==> src/rtl/ram_arb_pkg.sv <==
// Shared types and default widths for the two-port RAM arbiter.
// Round-robin conflict resolution is enabled with RAM_ARB_ROUND_ROBIN_EN.
package ram_arb_pkg;

  localparam int unsigned DEF_DATA_WIDTH = 32;
  localparam int unsigned DEF_ADDR_WIDTH = 10;
  localparam int unsigned CNT_WIDTH      = 16;

  typedef enum logic [1:0] {
    IDLE    = 2'd0,
    SERVE_I = 2'd1,
    SERVE_D = 2'd2
  } arb_state_t;

  typedef enum logic {
    PORT_I = 1'b0,
    PORT_D = 1'b1
  } port_t;

endpackage

==> src/rtl/ram_arb_pick.sv <==
// Combinational winner selection between fetch and data requests.
// RAM_ARB_ROUND_ROBIN_EN: conflicts alternate via last_win; otherwise data wins.
module ram_arb_pick
  import ram_arb_pkg::*;
(
  input  logic  i_req,
  input  logic  d_req,
`ifdef RAM_ARB_ROUND_ROBIN_EN
  input  port_t last_win,
`endif
  output logic  pick_valid,
  output port_t pick
);

  always_comb begin
    pick_valid = i_req | d_req;
    pick       = PORT_D;
    if (i_req && d_req) begin
`ifdef RAM_ARB_ROUND_ROBIN_EN
      pick = (last_win == PORT_D) ? PORT_I : PORT_D;
`else
      pick = PORT_D;
`endif
    end else if (i_req) begin
      pick = PORT_I;
    end
  end

endmodule

==> src/rtl/ram_port_arbiter.sv <==
// Shares one single-port RAM between instruction-fetch and data ports.
// Accept in T, RAM access in T+1, registered response in T+2; RAM_ARB_ROUND_ROBIN_EN selects round-robin.
module ram_port_arbiter
  import ram_arb_pkg::*;
#(
  parameter int unsigned DATA_WIDTH = DEF_DATA_WIDTH,
  parameter int unsigned ADDR_WIDTH = DEF_ADDR_WIDTH
) (
  input  logic                  clk,
  input  logic                  rst,
  input  logic                  i_req,
  input  logic [ADDR_WIDTH-1:0] i_addr,
  output logic                  i_gnt,
  output logic                  i_rvalid,
  output logic [DATA_WIDTH-1:0] i_rdata,
  input  logic                  d_req,
  input  logic                  d_we,
  input  logic [ADDR_WIDTH-1:0] d_addr,
  input  logic [DATA_WIDTH-1:0] d_wdata,
  output logic                  d_gnt,
  output logic                  d_rvalid,
  output logic [DATA_WIDTH-1:0] d_rdata,
  output logic [ADDR_WIDTH-1:0] ram_A,
  output logic [DATA_WIDTH-1:0] ram_WD,
  output logic                  ram_we,
  input  logic [DATA_WIDTH-1:0] ram_RD,
  output logic [CNT_WIDTH-1:0]  conflict_cnt
);

  arb_state_t state;
  port_t      pick_c;
  logic       pick_valid_c;
  logic       conflict_c;

`ifdef RAM_ARB_ROUND_ROBIN_EN
  port_t last_win;

  ram_arb_pick u_pick (
    .i_req      (i_req),
    .d_req      (d_req),
    .last_win   (last_win),
    .pick_valid (pick_valid_c),
    .pick       (pick_c)
  );
`else
  ram_arb_pick u_pick (
    .i_req      (i_req),
    .d_req      (d_req),
    .pick_valid (pick_valid_c),
    .pick       (pick_c)
  );
`endif

  // Grants are combinational so a request is accepted in the same cycle.
  assign i_gnt      = ~rst & pick_valid_c & (pick_c == PORT_I);
  assign d_gnt      = ~rst & pick_valid_c & (pick_c == PORT_D);
  assign conflict_c = i_req & d_req;

  always_ff @(posedge clk or posedge rst) begin
    if (rst) begin
      state        <= IDLE;
      ram_A        <= '0;
      ram_WD       <= '0;
      ram_we       <= 1'b0;
      i_rvalid     <= 1'b0;
      d_rvalid     <= 1'b0;
      i_rdata      <= '0;
      d_rdata      <= '0;
      conflict_cnt <= '0;
`ifdef RAM_ARB_ROUND_ROBIN_EN
      last_win     <= PORT_D;
`endif
    end else begin
      // Response stage: capture RAM data for the port served this cycle.
      i_rvalid <= (state == SERVE_I);
      d_rvalid <= (state == SERVE_D);
      if (state == SERVE_I) i_rdata <= ram_RD;
      if (state == SERVE_D) d_rdata <= ram_RD;

      // Accept stage: ram_A/ram_WD keep their last values when idle.
      ram_we <= 1'b0;
      if (i_gnt) begin
        state <= SERVE_I;
        ram_A <= i_addr;
      end else if (d_gnt) begin
        state  <= SERVE_D;
        ram_A  <= d_addr;
        ram_WD <= d_wdata;
        ram_we <= d_we;
      end else begin
        state <= IDLE;
      end

      if (conflict_c && (conflict_cnt != '1))
        conflict_cnt <= conflict_cnt + CNT_WIDTH'(1);
`ifdef RAM_ARB_ROUND_ROBIN_EN
      if (conflict_c) last_win <= pick_c;
`endif
    end
  end

endmodule

==> config.mk <==
export PLATFORM = asap7
export DESIGN_NAME = ram_port_arbiter
export DESIGN_NICKNAME = d
export VERILOG_FILES = /design/src/rtl/ram_arb_pkg.sv /design/src/rtl/ram_arb_pick.sv /design/src/rtl/ram_port_arbiter.sv
export SDC_FILE = /design/constraint.sdc
export NUM_CORES = 1
export LEC_CHECK = 0
export BUFFER_PORTS_ARGS = -buffer_cell BUFx4_ASAP7_75t_R
export CORE_ASPECT_RATIO = 0.9
export CORE_MARGIN = 0.5
export CORE_UTILIZATION = 52
export CORNER = BC
export CTS_CLUSTER_SIZE = 20
export DETAILED_ROUTE_END_ITERATION = 16
export GPL_ROUTABILITY_DRIVEN = 0
export PLACE_DENSITY = 0.91
export REMOVE_ABC_BUFFERS = 1
export SETUP_SLACK_MARGIN = 20.0
export SLEW_MARGIN = 20
export SYNTH_ARGS = -nofsm -noshare
export SYNTH_HDL_FRONTEND = slang
export SYNTH_SLANG_ARGS = --single-unit
export TNS_END_PERCENT = 50
==> constraint.sdc <==
# times in ps, capacitances in fF
create_clock -name clk -period 453 [get_ports clk]
set_input_delay 90.6 -clock clk [delete_from_list [all_inputs] [get_ports clk]]
set_output_delay 90.6 -clock clk [all_outputs]
set_load 5 [all_outputs]
### Word level (Yosys, flattened, before mapping)

Cells that the tools add are included.

| storage, ports and cells | value |
|---|---|
| register bits | 127 |
| input port bits | 89 |
| output and inout port bits | 127 |
| word-level logic and storage cells | 33 |

| operators by class | value |
|---|---|
| $add $sub $neg | 1 |
| equality and inequality tests | 3 |
| multiplexer cells | 8 |
| bitwise gates (word level) | 8 |
| reductions and logical operators | 4 |

Operators by type and width:

| kind | number |
|---|---|
| 2-to-1 mux 10 bit | 2 |
| adder 16 x 1 -> 16 bit, second input constant | 1 |
| inequality test 16 bit, second input constant | 1 |
| bitwise AND 1 bit | 4 |
| 2-to-1 mux 1 bit | 4 |
| 2-to-1 mux 2 bit | 2 |
| inverter 1 bit | 3 |
| equality test 2 x 1 -> 1 bit, second input constant | 1 |
| equality test 2 bit, second input constant | 1 |
| logical AND 1 bit | 2 |
| AND reduction 2 bit | 1 |
| nonzero test 2 bit | 1 |
| bitwise OR 1 bit | 1 |

### Longest topological paths before layout

Gate-level depths: netlist (run 1).

| depth | value |
|---|---|
| depth in word-level cells | 6 |
| mapped depth | 5 |
| mapped depth without buffers | 4 |

### Cells and area by module

Synthesis (run 1) repeated with hierarchy kept, for this count alone.

| second synthesis, totals | value |
|---|---|
| cell total of the unflattened synthesis | 578 |
| area total of the unflattened synthesis | 84.039 sq um |

By module, submodules not included:

| module | times used | cells each | area an instance (sq um) | seq. area each (sq um) |
|---|---|---|---|---|
| ram_port_arbiter | 1 | 575 | 83.806 | 48.143 |
| ram_arb_pick | 1 | 3 | 0.233 | 0.000 |

### Worst setup path before layout (run 1)

Ideal clock, no wire load.

| timing | value |
|---|---|
| path kind | input port to output port |
| start | input rst |
| end | output i_gnt |
| arrival | 320.1 ps |
| required time | 362.4 ps |
| slack | 42.3 ps |
| stages on the path | 3 |
| buffers on the path | 1 |
| cell sequence | INVx1 BUFx2 AND3x1 |

| on the way | value |
|---|---|
| word-level cells in the longest chain between the ends | 3 |

Ends and longest elaborated chain:

| what | line | text |
|---|---|---|
| start, declared | ram_port_arbiter.sv:10 | `input logic rst,` |
| inverter 1 bit | ram_port_arbiter.sv:55 | `assign i_gnt = ~rst & pick_valid_c & (pick_c == PORT_I);` |
| bitwise AND 1 bit (2 in a row) | ram_port_arbiter.sv:55 |  |
| end, declared | ram_port_arbiter.sv:13 | `output logic i_gnt,` |

No other way between the ends.

### Worst setup path after layout (run 1)

| timing | value |
|---|---|
| start | input d_req |
| end | output d_gnt |

| on the way | value |
|---|---|
| word-level cells in the longest chain between the ends | 3 |
| elaborated cells between the ends (all ways) | 5 |
| those cells by class | 1 x mux; 3 x bitwise; 1 x reduce/logical |

Ends and longest elaborated chain:

| what | line | text |
|---|---|---|
| start, declared | ram_port_arbiter.sv:16 | `input logic d_req,` |
| bitwise OR 1 bit / logical AND 1 bit (equally long branches) | ram_arb_pick.sv:16, ram_arb_pick.sv:18 |  |
| bitwise AND 1 bit / 2-to-1 mux 1 bit (equally long branches) | ram_port_arbiter.sv:56, ram_arb_pick.sv:18 |  |
| bitwise AND 1 bit * | ram_port_arbiter.sv:56 | `assign d_gnt = ~rst & pick_valid_c & (pick_c == PORT_D);` |
| end, declared | ram_port_arbiter.sv:20 | `output logic d_gnt,` |

Every way passes the cells marked *; elsewhere a longest branch is shown, timed or not.

==> results of run 1 <==
==> cell usage in the layout, fill, tap and decap left out, types with 4 or more instances in the layout <==
cell type,n
BUFx3,6
INVx3,5
NAND2x1,4
OAI22x1,10
BUFx10,16
BUFx12,4
XNOR2x1,11
AND3x1,5
INVx1,133
AOI22x1,10
AO21x1,96
BUFx4,216
OR3x2,4
TIEHIx1,127
OA21x2,98
OR4x1,8
NOR2x1,5
DFFASRHQNx1,127
==> worst paths after layout <==
kind / slack (ps) / end / depth (start not counted) / start
worst max-delay path: 118 / d_gnt / 5 / d_req
worst min-delay path: 39 / ram_A[1]$_DFFE_PP0P_ / 1 / ram_A[1]$_DFFE_PP0P_
worst max register to register: 176 / i_rdata[7]$_DFFE_PP0P_ / 4 / state[0]$_DFF_PP0_
worst min register to register: 39 / ram_A[1]$_DFFE_PP0P_ / 1 / ram_A[1]$_DFFE_PP0P_
max in group asynchronous: 228 / d_rdata[7]$_DFFE_PP0P_ / 5 / rst
min in group asynchronous: 77 / conflict_cnt[4]$_DFFE_PP0P_ / 3 / rst
==> cell type report <==
class | instances | area (µm²) | share of cell area, %
clock buffer | 25 | 4.797 | 4.063
clock inverter | 7 | 0.5540 | 0.4693
inverter | 134 | 5.890 | 4.990
multi-input combinational | 268 | 27.61 | 23.39
sequential | 127 | 48.14 | 40.78
tap | 88 | 2.566 | 2.174
tie | 127 | 5.555 | 4.705
timing repair buffer | 223 | 22.93 | 19.43
==> stage by stage <==
step                      utilization (%)  std cells  TNS (ps)  power (W)  area, µm²
after detailed placement            70.92        966         0   0.001083      112.4
after CTS                           74.30        998         0   0.001555      117.7
final                               74.50        999         0   0.001553      118.1
after global routing                74.50        999         0   0.001591      118.1
after floorplan                         -        656     -8046  0.0008868      87.17
after global placement              70.92        966         0   0.001077      112.4
==> routing by layer <==
metal | vias to the layer above | share of wire [%]
M4 | 136 | 14
M3 | 610 | 48
M1 | 2345 | -
M7 | - | 0
M6 | 0 | 0
M5 | 4 | 5.5
M2 | 3407 | 32
==> state kept, by name (all words and copies together) (netlist names) <==
register / flops
d_rdata: 32
i_rdata: 32
ram_WD: 32
conflict_cnt: 16
ram_A: 10
state: 2
d_rvalid: 1
i_rvalid: 1
ram_we: 1
==> cells by family after synthesis <==
kind of cell | count (synthesis) | share of synthesized area, %
buf+inv | 167 | 9.834
simple gates | 39 | 4.596
other cells | 1 | 0.05203
flops | 127 | 57.27
compound gates | 217 | 25.77
xor+xnor | 12 | 2.480
==> power by group <==
part	switching [W]	internal, W	leakage, nW
clock	0.000174	0.000300	4.90
combinational	0.000286	0.000267	38.0
sequential	0.0000507	0.000475	15.3
total	0.000511	0.00104	58.2
==> key figures, run 1 <==
Outcome
  – Run status: finished, final reports clean

STA
  – Final Hold Violating Endpoints: 0
  – Setup-failing EPs final: 0
  – Worst rel slew slack: 39.12%
  – Min Clock Period, post-route: 335.2 ps
  – Post-route setup slack: 117.8 ps
  – RSZ-0062 raised after global routing: false
  – Worst-Margin Slew: 194.8 ps
  – Slew Limit Fails: 0
  – F_max: 2.983 GHz
  – Clk_skew: 3.211 ps
  – Hold slack final: 39.40 ps
  – Period utilization: 74.00%

Final layout
  – Share of cells above drive strength 1: 39.85%
  – Layout Nets: 987
  – Filler instances: 740
  – # diodes: 0
  – Layout area overhead: 40.43%

Yosys
  – Most frequent cells after synthesis: 134 x INVx1, 127 x DFFASRHQNx1, 98 x OA21x2, 96 x AO21x1, 33 x BUFx2
  – Post-Syn Area: 84.07 µm²
  – Most frequent cell after synthesis: INVx1
  – Yosys warns: 1
  – Synth Flop Type: DFFASRHQNx1
  – Post-synth top area share: 57.27%
  – Synth area leader: DFFASRHQNx1
  – Sequential area share after synthesis: 57.27%
  – Library cells used by synthesis: 24
  – Gate Count Post-Synth: 563
  – Async SR Flop Fraction: 100.0%
  – Area contributors post-synth: DFFASRHQNx1 57%, OA21x2 12%, AO21x1 10%
  – Synthesized flop and latch total: 127
  – Mean Syn Cell Area: 0.1493 µm²

Clock network
  – Clk Latency, worst-skew pair: 61 ps
  – CTS Buffer Depth: 2
  – Setup repair bufs after CTS: 0
  – CTS buffer count: 17
  – Hold_buf cts: 0
  – CTS tree: done
  – Htree depth: 4
  – Clock net sink count: 127
  – CTS resizes: 0
  – Reg clk slew, reported paths: 11 ps
  – Root Driver: BUFx4

Route
  – WL/cell: 1.868 µm
  – M3 wire length: 897 µm
  – Via count: 6502
  – DRC: 0
  – DR pass1 iterations: 5
  – WL M2: 603 µm
  – Vias/cell: 6.509
  – First DRT Iteration DRCs: 217
  – Post-route ant nets: 0
  – M4 WL: 261 µm
  – Routed WL: 1866 µm

Floorplanning
  – Die Width: 14.40 µm
  – Initial Util: 53.05%
  – Std-Cell Rows: 44
  – Die height: 13.06 µm
  – Core ar.: 158.5 µm²
  – IO Count: 216
  – Die area: 188.1 µm²

GRT
  – M3 Usage GRT: 24.04%
  – First-pass GRT wire length: 2918 µm
  – Largest net degree at the start of global routing: 113
  – Global-route usage over all layers: 12.39%
  – GRT Residual Overflow: 0
  – M4 GRT Util: 4.898%
  – GRT M2 Usage: 27.15%
  – GR peak layer: M2
  – Number of global-route vias before repair: 6024

Setup path
  – Worst-path cell chain: BUFx4 -> NAND2x1 -> BUFx3 -> INVx1 -> BUFx4
  – Crit path capture type: output pin
  – CP delay by family, top: buffers and inverters
  – Crit-path slowest cell: BUFx3
  – CP dominant cell by count: BUFx4
  – Crit path DAT: 245 ps
  – Crit path largest cell delay: 36 ps
  – CP Class: primary input to output pin
  – Required @ worst endpoint: 362 ps
  – Startpoint Class: primary input
  – CP Max Fanout: 50
  – CP bufs+invs: 4

Power
  – P per Cell Area: 13160 mW/mm²
  – Leak: 58.24 nW
  – VDD IR max: 4055 µV

Worst hold path
  – Worst hold path class: flop to flop

Placement
  – DP HPWL: 1341 µm
  – DP Worst Slack: 125.5 ps
  – IO Port Bufs: 215

Job
  – Max-cap violations: 0
Power figures use the tool's default switching activity.
==> inputs of run 2 (changes only) <==
--- a/config.mk
+++ b/config.mk
@@ -5,15 +5,16 @@
 export SDC_FILE = /design/constraint.sdc
 export NUM_CORES = 1
 export LEC_CHECK = 0
+export ABC_AREA = 1
 export BUFFER_PORTS_ARGS = -buffer_cell BUFx4_ASAP7_75t_R
 export CORE_ASPECT_RATIO = 0.9
 export CORE_MARGIN = 0.5
-export CORE_UTILIZATION = 52
+export CORE_UTILIZATION = 47
 export CORNER = BC
 export CTS_CLUSTER_SIZE = 20
 export DETAILED_ROUTE_END_ITERATION = 16
 export GPL_ROUTABILITY_DRIVEN = 0
-export PLACE_DENSITY = 0.91
+export PLACE_DENSITY = 0.87
 export REMOVE_ABC_BUFFERS = 1
 export SETUP_SLACK_MARGIN = 20.0
 export SLEW_MARGIN = 20
==> constraint.sdc (replaced) <==
# times in ps, capacitances in fF
create_clock -name clk -period 280 [get_ports clk]
set_input_delay 56 -clock clk [delete_from_list [all_inputs] [get_ports clk]]
set_output_delay 56 -clock clk [all_outputs]
set_load 5 [all_outputs]
==> key figures, run 2 <==
Power
  – P per Cell Area: 19870 mW/mm²
  – VDD IR max: 7068 µV
  – Leak: 57.59 nW

GRT
  – Global-route usage over all layers: 10.76%
  – GRT Residual Overflow: 0
  – Largest net degree at the start of global routing: 66
  – First-pass GRT wire length: 2876 µm
  – Number of global-route vias before repair: 5988

Floorplanning
  – Initial Util: 47.72%
  – Die height: 13.81 µm
  – IO Count: 216
  – Core ar.: 179.5 µm²
  – Std-Cell Rows: 47
  – Die area: 210.3 µm²
  – Die Width: 15.23 µm

Route
  – Vias/cell: 6.024
  – WL/cell: 1.743 µm
  – DRC: 0
  – DR pass1 iterations: 4
  – First DRT Iteration DRCs: 134
  – Routed WL: 1820 µm
  – Post-route ant nets: 0
  – Via count: 6289

Worst hold path
  – Hold Path Depth: 2
  – Worst hold path class: primary input to flop
  – Hold Path End: ram_we$_DFF_PP0_
  – Hold path start: d_we

Setup path
  – CP Class: flop to output pin
  – Crit path largest cell delay: 53 ps
  – Crit-path slowest cell: DFFASRHQNx1
  – Reg2Reg Depth: 4
  – R2r setup slk: 77 ps
  – Worst-path cell chain: INVx1 -> BUFx4
  – CP Max Fanout: 4
  – Crit path DAT: 169 ps
  – Startpoint Class: flop
  – Worst r2r src: state[0]$_DFF_PP0_
  – RR Endpoint: i_rdata[11]$_DFFE_PP0P_
  – Required @ worst endpoint: 224 ps
  – Crit path capture type: output pin
  – Worst setup startpoint: conflict_cnt[9]$_DFFE_PP0P_

Clock network
  – Root Driver: BUFx4
  – CTS buffer count: 17
  – CTS resizes: 0
  – CTS Buffer Depth: 2
  – Reg clk slew, reported paths: 12 ps
  – Setup repair bufs after CTS: 0
  – Clock net sink count: 127
  – Hold_buf cts: 0
  – Clk Latency, worst-skew pair: 62 ps
  – CTS tree: done
  – Htree depth: 4

Final layout
  – Layout Nets: 1026
  – Post-route non-filler standard cell count: 1044
  – Share of cells above drive strength 1: 30.84%
  – Biggest regs: d_rdata: 32 flops, i_rdata: 32 flops, ram_WD: 32 flops
  – Filler instances: 890
  – Seq. cell area: 48.14 µm²
  – # diodes: 0
  – Most common cell after layout, fill and taps aside: BUFx4
  – Final Instance Area: 119.9 µm²
  – Multi-input logic area: 29.42 µm²
  – Most frequent cells in the layout: 216 x BUFx4, 133 x INVx1, 127 x DFFASRHQNx1, 127 x TIEHIx1, 97 x AO21x1
  – Layout area overhead: 39.98%

STA
  – F_max: 4.445 GHz
  – Post-route setup slack: 55.04 ps
  – Min Clock Period, post-route: 225.0 ps
  – Period utilization: 80.34%
  – Worst rel slew slack: 51.47%
  – Slew Limit Fails: 0
  – Setup TNS: 0 ps
  – RSZ-0062 raised after global routing: false
  – Setup-failing EPs final: 0
  – Clk_skew: 3.746 ps
  – Worst-Margin Slew: 155.3 ps
  – Final Hold Violating Endpoints: 0

Yosys
  – Post-Syn Area: 85.67 µm²
  – Yosys warns: 1
  – Synth Flop Type: DFFASRHQNx1
  – Sequential area share after synthesis: 56.19%
  – Most frequent cell after synthesis: INVx1
  – Most frequent cells after synthesis: 134 x INVx1, 127 x DFFASRHQNx1, 97 x AO21x1, 86 x NOR2x1, 44 x AND3x1
  – Synth area leader: DFFASRHQNx1
  – Async SR Flop Fraction: 100.0%
  – Gate Count Post-Synth: 595
  – Synthesized flop and latch total: 127
  – Post-synth top area share: 56.19%
  – Area contributors post-synth: DFFASRHQNx1 56%, AO21x1 9.9%, NOR2x1 8.8%
  – Library cells used by synthesis: 21
  – Mean Syn Cell Area: 0.1440 µm²

Placement
  – Placed cells: 1012
  – DP Worst Slack: 75.88 ps
  – Area after DPL: 114.8 µm²
  – IO Port Bufs: 215
  – DP HPWL: 1378 µm

Outcome
  – Run status: finished, final reports clean

Job
  – Max-cap violations: 0
[run 2: cell types whose count changed in the layout (fill, tap and decap cells not counted), moves of 11 or more]
cell and change:
OA21x2 -97, NOR2x1 +79, AND3x1 +39, NAND2x1 +16, XOR2x2 +12, XNOR2x1 -11
[run 2: worst max-delay path by stage]
stage                                  end  depth (start not counted)  slack [ps]
6_report                   conflict_cnt[9]                          2          55
3_5_place_dp   conflict_cnt[2]$_DFFE_PP0P_                          6          76
5_1_grt                    conflict_cnt[9]                          2          48
4_1_cts                    conflict_cnt[9]                          2          54
2_1_floorplan         ram_A[0]$_DFFE_PP0P_                          3        -158
3_3_place_gp   conflict_cnt[2]$_DFFE_PP0P_                          6          76
[run 2: metal layers]
metal | routed length [µm] | part of all wire (%) | GRT usage [%] | vias to the layer above
M4 | 292 | 16 | 5.064 | 114
M3 | 830 | 46 | 19.76 | 511
M7 | 0 | 0 | 0 | -
M5 | 77 | 4.2 | 3.704 | 0
M6 | 0 | 0 | 0 | 0
M2 | 620 | 34 | 25.12 | 3288
M1 | - | - | - | 2376
[run 2: kinds of logic after synthesis]
logic type	Yosys count	share of synthesized area (%)
other	1	0.05106
and+or+nand+nor	173	18.74
xor gates and xnor gates	12	2.246
DFF	127	56.19
AOI/OAI and AO/OA	119	13.22
buffers and inverters	163	9.547
[run 2: stage by stage]
step / hold slack, ps / power [W] / util, %
final: 10.28 / 0.002383 / 66.79
after floorplan: 39.70 / 0.001374 / -
after global placement: 43.55 / 0.001665 / 63.93
after CTS: 9.129 / 0.002393 / 66.79
after detailed placement: 44.00 / 0.001675 / 63.93
after global routing: 6.940 / 0.002451 / 66.79
[run 2: critical path: cells and delay by family, from the launching register on]
kind	cells	cell delay, ps
buffers and inverters	2	52
DFF	1	53
[run 2: layout make-up]
class	count	area share, %
Sequential cell	127	40.15
Clock inverter	13	1.228
Timing Repair Buffer	225	19.12
Multi-Input combinational cell	304	24.53
Inverter	135	4.985
Tap cell	94	2.286
Tie cell	127	4.632
Clock buffer	19	3.064
[run 2: where the power goes]
part / leakage [nW] / internal, W / switching [W] / total [W]
logic: 38.6 / 0.000391 / 0.000466 / 0.000857
registers: 14.5 / 0.000707 / 0.0000991 / 0.000807
clock network: 4.47 / 0.000399 / 0.000321 / 0.000720
